### config.mk
export PLATFORM = ihp-sg13g2
export DESIGN_NAME = rvfpm_result_fifo
export DESIGN_NICKNAME = d
export VERILOG_FILES = /design/src/rtl/rvfpm_result_fifo.sv
export SDC_FILE = /design/constraint.sdc
export NUM_CORES = 1
export LEC_CHECK = 0
export ABC_AREA = 1
export CAP_MARGIN = 10
export CORE_UTILIZATION = 35
export DETAILED_ROUTE_END_ITERATION = 8
export DONT_BUFFER_PORTS = 1
export PLACE_DENSITY_LB_ADDON = 0.25
export SLEW_MARGIN = 5
export SYNTH_ARGS = -nofsm -noshare
export SYNTH_HDL_FRONTEND = slang
export SYNTH_SLANG_ARGS = --single-unit
### constraint.sdc
create_clock -name ck -period 1.3 [get_ports ck]
set_input_delay 0.26 -clock ck [delete_from_list [all_inputs] [get_ports ck]]
set_output_delay 0.26 -clock ck [all_outputs]
set_load 0.01 [all_outputs]
### src/rtl/rvfpm_result_fifo.sv
// Result buffer between the rvfpm FPU and the core's XIF result channel: an in-order circular FIFO of DEPTH entries.
// Optional zero-latency pass-through when empty is enabled by defining RVFPM_RESULT_BYPASS_EN.

`ifndef X_ID_WIDTH
`define X_ID_WIDTH 4
`endif
`ifndef FLEN
`define FLEN 32
`endif

module rvfpm_result_fifo #(
    parameter int DEPTH      = 4,
    parameter int X_ID_WIDTH = `X_ID_WIDTH,
    parameter int FLEN       = `FLEN,
    parameter int CNT_W      = $clog2(DEPTH + 1)
) (
    input  logic                  ck,
    input  logic                  rst,
    input  logic                  flush,
    input  logic                  in_valid,
    output logic                  in_ready,
    input  logic [X_ID_WIDTH-1:0] in_id,
    input  logic [FLEN-1:0]       in_data,
    input  logic [4:0]            in_rd,
    input  logic                  in_we,
    input  logic                  in_exc,
    output logic                  out_valid,
    input  logic                  out_ready,
    output logic [X_ID_WIDTH-1:0] out_id,
    output logic [FLEN-1:0]       out_data,
    output logic [4:0]            out_rd,
    output logic                  out_we,
    output logic                  out_exc,
    output logic [CNT_W-1:0]      count
);

    localparam int PTR_W = (DEPTH > 1) ? $clog2(DEPTH) : 1;

    // Modulo-DEPTH increment; DEPTH need not be a power of two.
    function automatic logic [PTR_W-1:0] ptr_next(input logic [PTR_W-1:0] p);
        logic [PTR_W-1:0] n;
        if (p == PTR_W'(DEPTH - 1)) begin
            n = {PTR_W{1'b0}};
        end else begin
            n = p + PTR_W'(1);
        end
        return n;
    endfunction

    logic [X_ID_WIDTH-1:0] id_mem_r   [DEPTH];
    logic [FLEN-1:0]       data_mem_r [DEPTH];
    logic [4:0]            rd_mem_r   [DEPTH];
    logic                  we_mem_r   [DEPTH];
    logic                  exc_mem_r  [DEPTH];

    logic [PTR_W-1:0] wr_ptr_r;
    logic [PTR_W-1:0] rd_ptr_r;
    logic [CNT_W-1:0] count_r;

    logic                  empty_s;
    logic                  full_s;
    logic                  in_ready_s;
    logic                  push_s;
    logic                  store_s;
    logic                  pop_s;
    logic                  out_valid_s;
    logic [X_ID_WIDTH-1:0] out_id_s;
    logic [FLEN-1:0]       out_data_s;
    logic [4:0]            out_rd_s;
    logic                  out_we_s;
    logic                  out_exc_s;

    // Handshake decode and head-entry output selection.
    always_comb begin
        empty_s     = (count_r == CNT_W'(0));
        full_s      = (count_r == CNT_W'(DEPTH));
        // in_ready deliberately ignores out_ready so bypass cannot form a loop.
        in_ready_s  = !rst && !full_s;
        push_s      = in_valid && in_ready_s;
        pop_s       = out_ready && !empty_s;
        out_id_s    = id_mem_r[rd_ptr_r];
        out_data_s  = data_mem_r[rd_ptr_r];
        out_rd_s    = rd_mem_r[rd_ptr_r];
        out_we_s    = we_mem_r[rd_ptr_r];
        out_exc_s   = exc_mem_r[rd_ptr_r];
`ifdef RVFPM_RESULT_BYPASS_EN
        out_valid_s = !empty_s || push_s;
        store_s     = push_s && !(empty_s && out_ready);
        if (empty_s) begin
            out_id_s   = in_id;
            out_data_s = in_data;
            out_rd_s   = in_rd;
            out_we_s   = in_we;
            out_exc_s  = in_exc;
        end else begin
            out_id_s   = id_mem_r[rd_ptr_r];
            out_data_s = data_mem_r[rd_ptr_r];
            out_rd_s   = rd_mem_r[rd_ptr_r];
            out_we_s   = we_mem_r[rd_ptr_r];
            out_exc_s  = exc_mem_r[rd_ptr_r];
        end
`else
        out_valid_s = !empty_s;
        store_s     = push_s;
`endif
    end

    // Entry storage; data path needs no reset since count gates visibility.
    always_ff @(posedge ck) begin
        if (store_s && !flush) begin
            id_mem_r[wr_ptr_r]   <= in_id;
            data_mem_r[wr_ptr_r] <= in_data;
            rd_mem_r[wr_ptr_r]   <= in_rd;
            we_mem_r[wr_ptr_r]   <= in_we;
            exc_mem_r[wr_ptr_r]  <= in_exc;
        end else begin
            id_mem_r[wr_ptr_r]   <= id_mem_r[wr_ptr_r];
            data_mem_r[wr_ptr_r] <= data_mem_r[wr_ptr_r];
            rd_mem_r[wr_ptr_r]   <= rd_mem_r[wr_ptr_r];
            we_mem_r[wr_ptr_r]   <= we_mem_r[wr_ptr_r];
            exc_mem_r[wr_ptr_r]  <= exc_mem_r[wr_ptr_r];
        end
    end

    // Pointer and occupancy update; reset and flush both empty the buffer.
    always_ff @(posedge ck) begin
        if (rst || flush) begin
            wr_ptr_r <= {PTR_W{1'b0}};
            rd_ptr_r <= {PTR_W{1'b0}};
            count_r  <= {CNT_W{1'b0}};
        end else begin
            if (store_s) begin
                wr_ptr_r <= ptr_next(wr_ptr_r);
            end else begin
                wr_ptr_r <= wr_ptr_r;
            end
            if (pop_s) begin
                rd_ptr_r <= ptr_next(rd_ptr_r);
            end else begin
                rd_ptr_r <= rd_ptr_r;
            end
            case ({store_s, pop_s})
                2'b10:   count_r <= count_r + CNT_W'(1);
                2'b01:   count_r <= count_r - CNT_W'(1);
                default: count_r <= count_r;
            endcase
        end
    end

    assign in_ready  = in_ready_s;
    assign out_valid = out_valid_s;
    assign out_id    = out_id_s;
    assign out_data  = out_data_s;
    assign out_rd    = out_rd_s;
    assign out_we    = out_we_s;
    assign out_exc   = out_exc_s;
    assign count     = count_r;

endmodule

### ihp-sg13g2_excerpts/config.mk
# From ihp-sg13g2/config.mk (excerpt)
# The design's config.mk overrides what is set with ?=.
export DONT_USE_CELLS += \
sg13g2_lgcp_1 \
sg13g2_sighold \
sg13g2_slgcp_1 \
sg13g2_dfrbp_2
export IO_PLACER_V ?= Metal2
export IO_PLACER_H ?= Metal3
export CORE_MARGIN ?= 17.5
export PLACE_DENSITY ?= 0.65
export MIN_ROUTING_LAYER    ?= Metal2
export MAX_ROUTING_LAYER    ?= Metal5
### ihp-sg13g2_excerpts/tech.lef
# From ihp-sg13g2/lef/sg13g2_tech.lef (excerpt)
LAYER Metal2
  TYPE ROUTING ;
  DIRECTION VERTICAL ;
  PITCH 0.48 ;
  WIDTH 0.20 ;
END Metal2
LAYER Metal3
  TYPE ROUTING ;
  DIRECTION HORIZONTAL ;
  PITCH 0.42 ;
  WIDTH 0.20 ;
END Metal3
LAYER Metal4
  TYPE ROUTING ;
  DIRECTION VERTICAL ;
  PITCH 0.48 ;
  WIDTH 0.20 ;
END Metal4
LAYER Metal5
  TYPE ROUTING ;
  DIRECTION HORIZONTAL ;
  PITCH 0.42 ;
  WIDTH 0.20 ;
END Metal5
# From ihp-sg13g2/lef/sg13g2_stdcell.lef (excerpt)
SITE CoreSite
  CLASS CORE ;
  SIZE 0.48 BY 3.78 ;
END CoreSite
### ihp-sg13g2_excerpts/setRC.tcl
# From ihp-sg13g2/setRC.tcl (excerpt)
# kohm/um and pF/um, for estimates until the routed wires are extracted.
set_layer_rc -layer Metal2 -resistance 2.53519E-03 -capacitance 1.69121E-04
set_layer_rc -layer Metal3 -resistance 1.54329E-03 -capacitance 1.82832E-04
set_layer_rc -layer Metal4 -resistance 6.31424E-04 -capacitance 1.66454E-04
set_layer_rc -layer Metal5 -resistance 6.84051E-04 -capacitance 8.57431E-05
set_wire_rc -signal -resistance 2.07259E-03 -capacitance 1.73072E-04
set_wire_rc -clock -resistance 2.48603E-03 -capacitance 1.44812E-04
### ihp-sg13g2_excerpts/cells.lib
/* An excerpt, not the whole library; the values are those that the flow read. Cells: for some kinds
   of gate, the type with the most instances after synthesis (run 1). Some cells of the worst setup
   path after synthesis (run 1) are included. Some of that path's arcs have their delay table, with
   only the index points near the path's slews and loads. Other cells, attributes and tables are
   omitted. */
/* ihp-sg13g2/lib/sg13g2_stdcell_typ_1p20V_25C.lib */
library (sg13g2_stdcell_typ_1p20V_25C) {
  delay_model : table_lookup;
  capacitive_load_unit (1,pf);
  leakage_power_unit : "1pW";
  time_unit : "1ns";
  voltage_unit : "1V";
  nom_temperature : 25;
  nom_voltage : 1.2;
  operating_conditions (sg13g2_stdcell_typ_1p20V_25C) {
    process : 1;
    temperature : 25;
    voltage : 1.2;
  }
  lu_table_template (TIMING_DELAY_7x7ds1) {
    variable_1 : input_net_transition;
    variable_2 : total_output_net_capacitance;
  }
  cell (sg13g2_a21oi_1) {
    area : 9.072;
    cell_leakage_power : 114.477;
    pin (Y) {
      direction : "output";
      function : "!((A1*A2)+B1)";
    }
    pin (A1) {
      direction : "input";
      capacitance : 0.00301392;
    }
    pin (A2) {
      direction : "input";
      capacitance : 0.00304949;
    }
    pin (B1) {
      direction : "input";
      capacitance : 0.00287829;
    }
  }
  cell (sg13g2_buf_16) {
    area : 45.36;
    pin (X) {
      direction : "output";
      function : "A";
      timing () {
        related_pin : "A";
        timing_sense : positive_unate;
        timing_type : combinational;
        cell_fall (TIMING_DELAY_7x7ds1) {
          index_1 ("0.0186, 0.0966");
          index_2 ("0.001, 0.3744");
          values ( \
            "0.0631229, 0.12956", \
            "0.100157, 0.167888" \
          );
        }
      }
    }
    pin (A) {
      direction : "input";
      capacitance : 0.0170499;
    }
  }
  cell (sg13g2_dfrbpq_1) {
    area : 48.9888;
    cell_leakage_power : 510.516;
    pin (Q) {
      direction : "output";
      function : "IQ";
      timing () {
        related_pin : "CLK";
        timing_sense : non_unate;
        timing_type : rising_edge;
        cell_rise (TIMING_DELAY_7x7ds1) {
          index_1 ("0.0186, 0.0966, 0.174");
          index_2 ("0.0234, 0.039, 0.0648");
          values ( \
            "0.221556, 0.264872, 0.336742", \
            "0.259702, 0.303134, 0.374646", \
            "0.28525, 0.328671, 0.400172" \
          );
        }
      }
    }
    pin (CLK) {
      direction : "input";
      capacitance : 0.00276968;
    }
    pin (D) {
      direction : "input";
      capacitance : 0.00141962;
    }
    pin (RESET_B) {
      direction : "input";
      capacitance : 0.00508666;
    }
    ff (IQ,IQN) {
      clear : "RESET_B'";
      clocked_on : "CLK";
      next_state : "D";
    }
  }
  cell (sg13g2_nand2_1) {
    area : 7.2576;
    cell_leakage_power : 81.2456;
    pin (Y) {
      direction : "output";
      function : "!(A*B)";
      timing () {
        related_pin : "A";
        timing_sense : negative_unate;
        timing_type : combinational;
        cell_fall (TIMING_DELAY_7x7ds1) {
          index_1 ("0.0186, 0.0966");
          index_2 ("0.001, 0.0234");
          values ( \
            "0.0301493, 0.124142", \
            "0.0529312, 0.165599" \
          );
        }
      }
    }
    pin (A) {
      direction : "input";
      capacitance : 0.00288593;
    }
    pin (B) {
      direction : "input";
      capacitance : 0.00297812;
    }
  }
  cell (sg13g2_nor2_2) {
    area : 10.8864;
    pin (Y) {
      direction : "output";
      function : "!(A+B)";
      timing () {
        related_pin : "B";
        timing_sense : negative_unate;
        timing_type : combinational;
        cell_fall (TIMING_DELAY_7x7ds1) {
          index_1 ("0.0966, 0.174");
          index_2 ("0.001, 0.0234");
          values ( \
            "0.0386333, 0.0870498", \
            "0.0485818, 0.112864" \
          );
        }
      }
    }
    pin (A) {
      direction : "input";
      capacitance : 0.00580332;
    }
    pin (B) {
      direction : "input";
      capacitance : 0.00560432;
    }
  }
  cell (sg13g2_nor3_2) {
    area : 16.3296;
    pin (Y) {
      direction : "output";
      function : "!(A+B+C)";
      timing () {
        related_pin : "C";
        timing_sense : negative_unate;
        timing_type : combinational;
        cell_rise (TIMING_DELAY_7x7ds1) {
          index_1 ("0.0186, 0.0966");
          index_2 ("0.001, 0.0468");
          values ( \
            "0.0462979, 0.253526", \
            "0.0695274, 0.282839" \
          );
        }
      }
    }
    pin (A) {
      direction : "input";
      capacitance : 0.00575969;
    }
    pin (B) {
      direction : "input";
      capacitance : 0.0057518;
    }
    pin (C) {
      direction : "input";
      capacitance : 0.00557185;
    }
  }
  cell (sg13g2_o21ai_1) {
    area : 9.072;
    cell_leakage_power : 126.64;
    pin (Y) {
      direction : "output";
      function : "!((A1+A2)*B1)";
      timing () {
        related_pin : "A2";
        timing_sense : negative_unate;
        timing_type : combinational;
        cell_rise (TIMING_DELAY_7x7ds1) {
          index_1 ("0.0186, 0.0966, 0.174");
          index_2 ("0.001, 0.0234, 0.039");
          values ( \
            "0.0584838, 0.216364, 0.323736", \
            "0.0878974, 0.251992, 0.359716", \
            "0.108542, 0.286795, 0.394957" \
          );
        }
      }
    }
    pin (A1) {
      direction : "input";
      capacitance : 0.00337155;
    }
    pin (A2) {
      direction : "input";
      capacitance : 0.0033406;
    }
    pin (B1) {
      direction : "input";
      capacitance : 0.00320963;
    }
  }
}
Yosys cells after proc, flatten, opt, wreduce, memory -nomap -nowiden
Memory sizes are Yosys's and may differ from the RTL's. A register that Yosys moved wholly into a read port is not among the register bits.
Index checks and enable logic that the tools add are counted.
{"block": "classes", "n_addsub": 4, "reduce_logical": 12, "mux": 21, "bitwise": 5, "magnitude_cmp": 0, "shifts": 0, "n_eq_ne": 6, "n_div": 0, "mul": 0}
{"operator": "32-bit two-way mux", "n": 1}
{"operator": "2-bit two-way mux", "n": 12}
{"operator": "2-bit equality test (second input constant)", "n": 3}
{"operator": "3-bit one-hot mux with 2 select lines", "n": 1}
{"operator": "1-bit two-way mux", "n": 5}
{"operator": "5-bit two-way mux", "n": 1}
{"operator": "1-bit OR", "n": 5}
{"operator": "2-bit by 1-bit adder with 2-bit output (second input constant)", "n": 2}
{"operator": "1-bit logical AND", "n": 4}
{"operator": "1-bit logical NOT", "n": 4}
{"operator": "4-bit two-way mux", "n": 1}
{"operator": "3-bit by 1-bit adder with 3-bit output (second input constant)", "n": 1}
{"operator": "3-bit equality test (second input constant)", "n": 1}
{"operator": "3-bit logical NOT", "n": 1}
{"operator": "3-bit by 1-bit subtractor with 3-bit output (second input constant)", "n": 1}
{"operator": "2-bit by 1-bit equality test with 1-bit output (second input constant)", "n": 1}
{"operator": "2-bit AND reduction", "n": 1}
{"operator": "2-bit nonzero test", "n": 1}
{"operator": "1-bit logical OR", "n": 1}
{"operator": "0-bit != test", "n": 1}
{"block": "totals", "reg_bits": 7, "latch_bits": 0, "output_inout_bits": 48, "memories": 5, "romBits": 0, "inputBits": 48, "wordCells": 56, "ramBits": 172}
{"memory": "data_mem_r", "depth": 4, "width": 32, "rd": 1, "rd_ports_with_merged_regs": 1, "write_ports": 1, "line_no": "51", "rtl": "logic [FLEN-1:0] data_mem_r [DEPTH];"}
{"memory": "rd_mem_r", "depth": 4, "width": 5, "rd": 1, "rd_ports_with_merged_regs": 1, "write_ports": 1, "line_no": "52", "rtl": "logic [4:0] rd_mem_r [DEPTH];"}
{"memory": "id_mem_r", "depth": 4, "width": 4, "rd": 1, "rd_ports_with_merged_regs": 1, "write_ports": 1, "line_no": "50", "rtl": "logic [X_ID_WIDTH-1:0] id_mem_r [DEPTH];"}
{"memory": "exc_mem_r", "depth": 4, "width": 1, "rd": 1, "rd_ports_with_merged_regs": 1, "write_ports": 1, "line_no": "54", "rtl": "logic exc_mem_r [DEPTH];"}
{"memory": "we_mem_r", "depth": 4, "width": 1, "rd": 1, "rd_ports_with_merged_regs": 1, "write_ports": 1, "line_no": "53", "rtl": "logic we_mem_r [DEPTH];"}

Longest topological paths before layout
Gate-level depths: netlist (run 1).
{"block": "logic_depth", "word_depth": 8, "mapped_depth": 10, "depth_no_buf": 8}

Worst setup path after synthesis (run 1)
OpenSTA, ideal clock, no wires.
{"block": "synth_path", "path_kind": "register to register", "from": "register count_r[0], in the netlist count[0]", "to": "memory data_mem_r[1][0] in the netlist's numbering", "arrival_time_ps": 932, "path_slack_ps": 241, "stages_incl_launch_ff": 11, "path_buffers": 4, "setup_time_ps": 126, "cell_sequence": "dfrbpq_1 > nor2_2 > nand2_1 > nand3_1 > buf_4 > nor3_2 > nand2_1 > buf_4 > buf_16 > buf_8 > o21ai_1"}
{"block": "synth_between", "elab_chain_cells": 8, "word_cells_on_any_way": 10, "classes_between": "eq/ne: 1; mux: 3; bitwise: 1; reduce/logical: 5"}
{"element": "start, declared", "line_no": "58", "rtl": "logic [CNT_W-1:0] count_r;"}
{"element": "start signal, assigned", "line_no": "130", "rtl": "count_r <= {CNT_W{1'b0}};"}
{"element": "start signal, assigned", "line_no": "143", "rtl": "2'b10: count_r <= count_r + CNT_W'(1);"}
{"element": "start signal, assigned", "line_no": "144", "rtl": "2'b01: count_r <= count_r - CNT_W'(1);"}
{"element": "3-bit equality test *", "line_no": "76", "rtl": "full_s = (count_r == CNT_W'(DEPTH));"}
{"element": "1-bit logical NOT *", "line_no": "78", "rtl": "in_ready_s = !rst && !full_s;"}
{"element": "1-bit logical AND *", "line_no": "78"}
{"element": "1-bit logical AND *", "line_no": "79", "rtl": "push_s = in_valid && in_ready_s;"}
{"element": "1-bit logical AND *", "line_no": "110", "rtl": "if (store_s && !flush) begin"}
{"element": "1-bit two-way mux (on tied branches)", "line_no": "110, 118"}
{"element": "1-bit two-way mux (not written as such) or 2-bit AND reduction (tied branches)"}
{"element": "1-bit OR (no line) *"}
{"element": "end, declared", "line_no": "51"}
Every way passes the cells marked *; elsewhere a longest branch is shown, timed or not.

Cells and area after synthesis (run 1), for the excerpt's cell types
{"cell": "nand2_1", "n": 271, "total_area_um2": 1966.8}
{"cell": "dfrbpq_1", "n": 181, "total_area_um2": 8867.0}
{"cell": "o21ai_1", "n": 172, "total_area_um2": 1560.4}
{"cell": "a21oi_1", "n": 90, "total_area_um2": 816.5}
{"cell": "buf_16", "n": 2, "total_area_um2": 90.7}
{"cell": "nor2_2", "n": 2, "total_area_um2": 21.8}
{"cell": "nor3_2", "n": 1, "total_area_um2": 16.3}
{"cell": "other types (12)", "n": 188, "total_area_um2": 1840.0}
{"cell": "all cells", "n": 907, "total_area_um2": 15179.5}

Slew, load and delay along the worst setup path after synthesis (run 1)
OpenSTA, ideal clock, no wires.
{"block": "synth_launch", "path_kind": "register to register", "launch_clk_at_ns": 0.0000}
{"cell": "dfrbpq_1", "arc": "CLK to Q", "edges": "rise to rise", "in_slew_ns": 0.0000, "fanout": 4, "output_load_pF": 0.0245, "arc_delay_ns": 0.2155, "out_arrival_ns": 0.2155}
{"cell": "nor2_2", "arc": "B to Y", "edges": "rise to fall", "in_slew_ns": 0.1075, "fanout": 5, "output_load_pF": 0.0147, "arc_delay_ns": 0.0710, "out_arrival_ns": 0.2866}
{"cell": "nand2_1", "arc": "A to Y", "edges": "fall to rise", "in_slew_ns": 0.0490, "fanout": 1, "output_load_pF": 0.0029, "arc_delay_ns": 0.0371, "out_arrival_ns": 0.3236}
{"cell": "nand3_1", "arc": "A to Y", "edges": "rise to fall", "in_slew_ns": 0.0365, "fanout": 1, "output_load_pF": 0.0036, "arc_delay_ns": 0.0656, "out_arrival_ns": 0.3892}
{"cell": "buf_4", "arc": "A to X", "edges": "fall to fall", "in_slew_ns": 0.0570, "fanout": 6, "output_load_pF": 0.0222, "arc_delay_ns": 0.0957, "out_arrival_ns": 0.4849}
{"cell": "nor3_2", "arc": "C to Y", "edges": "fall to rise", "in_slew_ns": 0.0330, "fanout": 2, "output_load_pF": 0.0059, "arc_delay_ns": 0.0727, "out_arrival_ns": 0.5576}
{"cell": "nand2_1", "arc": "A to Y", "edges": "rise to fall", "in_slew_ns": 0.0749, "fanout": 1, "output_load_pF": 0.0036, "arc_delay_ns": 0.0588, "out_arrival_ns": 0.6164}
{"cell": "buf_4", "arc": "A to X", "edges": "fall to fall", "in_slew_ns": 0.0431, "fanout": 5, "output_load_pF": 0.0280, "arc_delay_ns": 0.0930, "out_arrival_ns": 0.7094}
{"cell": "buf_16", "arc": "A to X", "edges": "fall to fall", "in_slew_ns": 0.0368, "fanout": 10, "output_load_pF": 0.0508, "arc_delay_ns": 0.0806, "out_arrival_ns": 0.7901}
{"cell": "buf_8", "arc": "A to X", "edges": "fall to fall", "in_slew_ns": 0.0260, "fanout": 10, "output_load_pF": 0.0315, "arc_delay_ns": 0.0773, "out_arrival_ns": 0.8674}
{"cell": "o21ai_1", "arc": "A2 to Y", "edges": "fall to rise", "in_slew_ns": 0.0276, "fanout": 1, "output_load_pF": 0.0014, "arc_delay_ns": 0.0648, "out_arrival_ns": 0.9322}
{"block": "synth_path_end", "arrival_time_ns": 0.9322, "t_required_ns": 1.1735, "path_slack_ns": 0.2414}

==> load_flow_metrics.sql, run 1 <==
INSERT INTO impl_metrics (metric_group, metric, value, unit) VALUES
('sta', 'clock_skew', '0.00278', 'ns'),
('clock_network', 'cts_root_buf', 'buf_8', ''),
('sta', 'slew-limit-headroom', '0.896', ''),
('sta', 'grt_setup_unrepaired', 'yes', ''),
('layout', 'n_fill_cell', '2512', ''),
('sta', 'fin_hold_ws', '0.0211', 'ns'),
('power_and_ir_drop', 'irDropWorstVdd', '10.4', 'mV'),
('setup_path', 'setup.reg_to_reg.worst_slack', '0.08', 'ns'),
('routing', 'detailroute.wirelength.metal4', '201', 'µm'),
('grt', 'grt_overflow_total', '0', ''),
('routing', 'wl', '28800', 'µm'),
('setup_path', 'timing.critical_path.to_type', 'output pin', ''),
('setup_path', 'crit-reg2reg-capture', 'data_mem_r[1][31]', ''),
('grt', 'grt_pass1_vias', '6869', ''),
('placement', 'gp_congestion', '0.499', ''),
('status', 'outcome', 'finished, violations left', ''),
('setup_path', 'cp_data_arrival_time', '1.12', 'ns'),
('power_and_ir_drop', 'total_power', '14600', 'µW'),
('sta', 'fin_tns_setup', '-1.69', 'ns'),
('routing', 'top_layer', 'Metal5', ''),
('synth', 'yosys-top-cells-area', 'dfrbpq_1 (58%), nand2_1 (13%), o21ai_1 (10%), a21oi_1 (5.4%), a22oi_1 (3.1%)', ''),
('placement', 'place.detailed.instances', '1144', ''),
('floorplanning', 'design.die.area', '59200', 'µm²'),
('clock_network', 'cts_made_buffers', '49', ''),
('routing', 'drt_first_iter_violations', '221', ''),
('synth', 'synth_area', '15200', 'µm²'),
('clock_network', 'cts_tree', 'built', ''),
('synth', 'netlist_instances', '907', ''),
('job', 'max-cap-violations', '0', ''),
('routing', 'drt_first_pass_iters', '4', ''),
('sta', 'report.final.slew_viol_count', '0', ''),
('floorplanning', 'start_util', '0.358', ''),
('grt', 'maximum_number_of_pins_on_one_net_before_global_route_repair', '17', ''),
('layout', 'flow.area_growth_from_synthesis', '30.3', '%'),
('setup_path', 'cp-start-kind', 'flip-flop', ''),
('synth', 'synth.lib_cells_used.distinct', '19', ''),
('layout', 'leading_cell_type_in_the_layout_fill_and_taps_excluded', 'nand2_1', ''),
('routing', 'drt.antenna.violating_nets', '0', ''),
('layout', 'layoutNonFillerInstCount', '1219', ''),
('clock_network', 'clkSlewWorstSetupHoldPaths', '0.03', 'ns'),
('layout', 'antenna_cells', '0', ''),
('sta', 'postLayoutSetupSlackWorst', '-0.0758', 'ns'),
('power_and_ir_drop', 'cellPowerDensity', '740', 'nW/µm²'),
('routing', 'drt-wirelength-per-cell', '23.6', 'µm'),
('routing', 'route.detailed.drc', '0', ''),
('floorplanning', 'ios', '96', ''),
('grt', 'global_route_total_usage_across_every_layer', '0.0657', ''),
('setup_path', 'reg2regPathDepth', '10', ''),
('sta', 'final-hold-violation-count', '0', ''),
('routing', 'vias', '6547', ''),
('routing', 'metal2Wirelength', '15200', 'µm'),
('status', 'violated_checks', 'max-fanout violations, negative setup slack', ''),
('layout', 'drive_above_1_share', '0.171', ''),
('synth', 'synth.yosys.warnings', '1', ''),
('grt', 'grt_pass1_wl', '45100', 'µm'),
('clock_network', 'clock_tree.buffer_depth', '3', ''),
('setup_path', 'timing.setup.critical_path_class', 'flip-flop to output pin', ''),
('setup_path', 'worstPathRequired', '1.04', 'ns'),
('clock_network', 'numClockSinks', '181', ''),
('clock_network', 'clock_latency', '0.37', 'ns'),
('sta', 'setup_viol', '39', ''),
('clock_network', 'clock_tree.htree_level_count', '5', ''),
('synth', 'yosys.area.top_type_share', '0.584', ''),
('floorplanning', 'floorplan.die.width', '243', 'µm'),
('layout', 'num-nets-final', '1258', ''),
('floorplanning', 'tapCellCount', '0', ''),
('sta', 'fanout_violations', '1', ''),
('sta', 'min_period', '1.38', 'ns'),
('sta', 'tightest_slew', '0.261', 'ns'),
('routing', 'routed-wl-metal3', '13400', 'µm'),
('synth', 'postSynthRegisterBits', '181', '');
## state kept, by name, indices dropped and copies added, names as in the netlist, named ones only
signal / cells
data_mem_r: 128
rd_mem_r: 20
count: 3
rd_ptr_r: 2
wr_ptr_r: 2
we_mem_r: 4
exc_mem_r: 4
id_mem_r: 16
## area by class of cell
| class | instances | area, µm² | area share |
|---|---|---|---|
| Clock buffer | 49 | 1500 | 0.0761 |
| Clock inverter | 11 | 59.9 | 0.00303 |
| Inverter | 54 | 305 | 0.0154 |
| Multi-Input combinational cell | 602 | 5260 | 0.266 |
| Sequential cell | 181 | 8870 | 0.449 |
| Tie cell | 181 | 1310 | 0.0664 |
| Timing Repair Buffer | 141 | 2460 | 0.125 |
## metal layers
metal / global-route usage / vias to the layer above
Metal1: - / 3609
Metal2: 0.151 / 2881
Metal3: 0.114 / 53
Metal4: 0 / 4
Metal5: 0 / -
## worst min path at each step
stage | end | slack, ns | depth (start not counted) | startpoint
2_1_floorplan | wr_ptr_r[0] | 0.26 | 2 | wr_ptr_r[0]
3_3_place_gp | exc_mem_r[0] | 0.28 | 2 | exc_mem_r[0]
3_5_place_dp | data_mem_r[3][0] | 0.28 | 2 | data_mem_r[3][0]
4_1_cts | count[2] | 0.003 | 3 | flush
5_1_grt | count[2] | 0.009 | 3 | flush
6_report | count[2] | 0.02 | 3 | flush
## metrics by stage
stage                util  cell area [µm²]
detailed placement  0.398            16900
global route        0.466            19800
finish              0.466            19800
CTS                 0.457            19400
floorplan               -            16500
global placement    0.397            16900
## critical path: stages (launching register included)
cell and delay, ns:
dfrbpq_2 0.23, inv_4 0.06, buf_16 0.09, buf_16 0.08, buf_16 0.07, nand2_2 0.04
a22oi_1 0.16
## kinds of logic (layout without fill, tap and decap cells)
kind of cell,Yosys count,in the layout,share of synthesized area
DFF,181,181,0.584
and+or+nand+nor,295,295,0.144
other,1,181,0.000478
xor gates and xnor gates,2,2,0.00191
buffers and inverters,123,255,0.0825
AOI/OAI and AO/OA,305,305,0.187
## power by group
part	switching [µW]	total [µW]	internal, µW
Sequential	175	8350	8170
Combinational	518	840	322
Clock	1770	5440	3680
## synthesized netlist by cell type, drive strengths merged
master	count
dfrbpq	181
inv	54
xnor2	2
nand3	6
tiehi	1
a21oi	90
buf	69
nand2	271
nor2	10
nor2b	3
o21ai	172
nor3	5
a22oi	43
## what timing repair did
action,CTS,global route
setup endpoints to repair,43,52
pin swaps,43,37
endpoints found under the hold margin,0,0
setup buffers,13,2
resized for setup,117,61
No activity file was read; power rests on OpenSTA's default activity.
==> run 2: changes to the inputs <==
- CORE_UTILIZATION: 35 -> 39
- HOLD_SLACK_MARGIN: default -> 0.05
- SLEW_MARGIN: 5 -> 20
==> run 2 against run 1 <==
Net effect: the flow still finishes with violations (max-fanout violations, negative setup slack); routed wire length is 0.52% higher; register-to-register slack improved by 0.06 ns; first-iteration DRC count grew 19%; clock skew increased by 0.0037 ns.
==> load_flow_metrics.sql, run 2 (synthesized netlist as in run 1, its figures left out) <==
INSERT INTO impl_metrics (metric_group, metric, value, unit) VALUES
('status', 'outcome', 'finished, violations left', ''),
('status', 'violated_checks', 'max-fanout violations, negative setup slack', ''),
('floorplanning', 'chipHeight', '232', 'µm'),
('layout', 'drive_above_1_share', '0.157', ''),
('floorplanning', 'design.core.area', '37900', 'µm²'),
('floorplanning', 'floorplan.rows', '51', ''),
('routing', 'route.detailed.drc', '0', ''),
('layout', 'leading_cell_type_in_the_layout_fill_and_taps_excluded', 'nand2_1', ''),
('floorplanning', 'start_util', '0.400', ''),
('sta', 'fanout_violations', '1', ''),
('setup_path', 'setup.reg_to_reg.worst_slack', '0.14', 'ns'),
('grt', 'global_route_total_usage_across_every_layer', '0.0710', ''),
('floorplanning', 'ios', '96', ''),
('setup_path', 'timing.critical_path.to_type', 'output pin', ''),
('clock_network', 'clock_latency', '0.37', 'ns'),
('sta', 'tightest_slew', '0.224', 'ns'),
('routing', 'drt.antenna.violating_nets', '0', ''),
('clock_network', 'clkSlewWorstSetupHoldPaths', '0.03', 'ns'),
('grt', 'grt_pass1_vias', '6947', ''),
('layout', 'largest_reg_flops', '128', ''),
('setup_path', 'reg2regPathDepth', '9', ''),
('setup_path', 'cp-start-kind', 'flip-flop', ''),
('clock_network', 'clock_tree.htree_level_count', '5', ''),
('layout', 'num-nets-final', '1269', ''),
('routing', 'drt_first_pass_iters', '4', ''),
('power_and_ir_drop', 'irDropWorstVdd', '11.5', 'mV'),
('floorplanning', 'design.die.area', '54000', 'µm²'),
('clock_network', 'numClockSinks', '181', ''),
('layout', 'antenna_cells', '0', ''),
('floorplanning', 'tapCellCount', '0', ''),
('power_and_ir_drop', 'power.switching', '2500', 'µW'),
('hold_path', 'hp-start', 'in_data[24]', ''),
('grt', 'grt_pass1_wl', '44900', 'µm'),
('routing', 'drt-wirelength-per-cell', '23.5', 'µm'),
('placement', 'gp_congestion', '0.497', ''),
('routing', 'vias', '6611', ''),
('power_and_ir_drop', 'total_leakage_power', '1.27', 'µW'),
('setup_path', 'worstPathRequired', '1.04', 'ns'),
('sta', 'clock.fmax', '745', 'MHz'),
('power_and_ir_drop', 'total_power', '14700', 'µW'),
('clock_network', 'cts_tree', 'built', ''),
('power_and_ir_drop', 'power.share.switching', '0.171', ''),
('power_and_ir_drop', 'internal_power', '12200', 'µW'),
('setup_path', 'timing.setup.critical_path_class', 'flip-flop to output pin', ''),
('routing', 'routed_via_density', '5.37', ''),
('setup_path', 'cp_data_arrival_time', '1.08', 'ns'),
('hold_path', 'min-delay-path-class', 'input port to flip-flop', ''),
('setup_path', 'timing.critical_path.fanout_max', '8', ''),
('power_and_ir_drop', 'p_seq_frac', '0.568', ''),
('hold_path', 'hold-path-cell-count', '2', ''),
('grt', 'maximum_number_of_pins_on_one_net_before_global_route_repair', '17', ''),
('grt', 'grt_antenna_before_repair', '0', ''),
('sta', 'min_period', '1.34', 'ns'),
('layout', 'flow.area_growth_from_synthesis', '31.3', '%'),
('sta', 'postLayoutSetupSlackWorst', '-0.0431', 'ns'),
('layout', 'layoutNonFillerInstCount', '1230', ''),
('placement', 'io_buffer_count', '0', ''),
('layout', 'top_regs', 'data_mem_r: 128 flops, rd_mem_r: 20 flops, id_mem_r: 16 flops', ''),
('sta', 'setup_viol', '32', ''),
('placement', 'place.detailed.instances', '1144', ''),
('sta', 'report.final.slew_viol_count', '0', ''),
('routing', 'wl', '28900', 'µm'),
('setup_path', 'crit-reg2reg-capture', 'rd_mem_r[0][1]', ''),
('floorplanning', 'floorplan.die.width', '232', 'µm'),
('sta', 'slew-limit-headroom', '0.911', ''),
('sta', 'period_share', '1.03', ''),
('setup_path', 'timing.rr.start', 'count[1]', ''),
('placement', 'place.detailed.hpwl', '21100', 'µm'),
('power_and_ir_drop', 'p_clk_frac', '0.374', ''),
('routing', 'drt_first_iter_violations', '263', ''),
('power_and_ir_drop', 'cellPowerDensity', '737', 'nW/µm²'),
('layout', 'mostFrequentLayoutCells', 'nand2_1 (269), tiehi (181), dfrbpq_1 (177), o21ai_1 (172), buf_8 (66)', ''),
('hold_path', 'worstHoldEndpoint', 'data_mem_r[0][24]', ''),
('clock_network', 'cts_root_buf', 'buf_8', ''),
('grt', 'grt_overflow_total', '0', ''),
('clock_network', 'cts_made_buffers', '49', ''),
('sta', 'clock_skew', '0.00647', 'ns'),
('layout', 'registers.top_by_ff_count', 'data_mem_r', ''),
('clock_network', 'clock_tree.buffer_depth', '3', ''),
('sta', 'final-hold-violation-count', '0', ''),
('power_and_ir_drop', 'pwr-share-comb', '0.057', ''),
('sta', 'grt_setup_unrepaired', 'yes', ''),
('job', 'max-cap-violations', '0', '');
## run 2: cell count changes in the layout (fill, tap and decap cells not counted), sizes merged
cell and delta:
dlygate4sd3 +19, buf -8
## run 2: metrics by stage
step	util	hold slack, ns	setup WS, ns	TNS [ns]	area (µm²)
2_1_floorplan	-	0.264	0.241	0	16500
3_3_place_gp	0.445	0.276	0.0701	0	16900
3_5_place_dp	0.445	0.276	0.0735	0	16900
4_1_cts	0.515	0.0504	-0.0823	-2.26	19600
5_1_grt	0.526	0.0519	-0.129	-4.44	19900
6_report	0.526	0.0656	-0.0431	-0.477	19900
## run 2: worst max path at each step
stage	end	slack, ns	cells past startpoint
after floorplan	data_mem_r[1][0]	0.24	10
after global placement	data_mem_r[2][21]	0.07	9
after detailed placement	out_data[20]	0.07	4
after CTS	out_data[6]	-0.08	6
after global routing	out_data[10]	-0.13	6
final	out_id[2]	-0.04	5
## run 2: critical path: stages (launching register included)
cell and delay [ns]:
dfrbpq_2 0.20, buf_8 0.10, buf_16 0.09, buf_8 0.08
a21oi_1 0.07, a22oi_1 0.18
## run 2: timing repair
action | CTS | global route
gates resized for setup | 107 | 42
hold buffers | 19 | 0
setup buffers | 5 | 2
setup endpoints to repair | 43 | 62
pin swaps | 35 | 32
hold endpoints to repair | 41 | 0
## run 2: metal layers
metal | global-route usage | vias up | wire length (µm)
Metal5 | 0 | - | 3
Metal4 | 0 | 2 | 147
Metal3 | 0.120 | 52 | 13300
Metal2 | 0.169 | 2937 | 15500
Metal1 | - | 3620 | -
## run 2: layout make-up
| type | count | area (µm²) |
|---|---|---|
| Fill cell | 2089 | 18000 |
| Sequential cell | 181 | 8870 |
| Multi-Input combinational cell | 602 | 5310 |
| Timing Repair Buffer | 152 | 2580 |
| Clock buffer | 49 | 1500 |
| Tie cell | 181 | 1310 |
| Inverter | 54 | 301 |
| Clock inverter | 11 | 59.9 |
## run 2: power groups by stage
stage               sequential (µW)  combinational, µW  clock (µW)
finish                         8340                844        5500
global route                   8380                976        5800
CTS                            8340                851        5560
detailed placement             8400                779           0
global placement               8400                762           0
floorplan                      8350                584           0
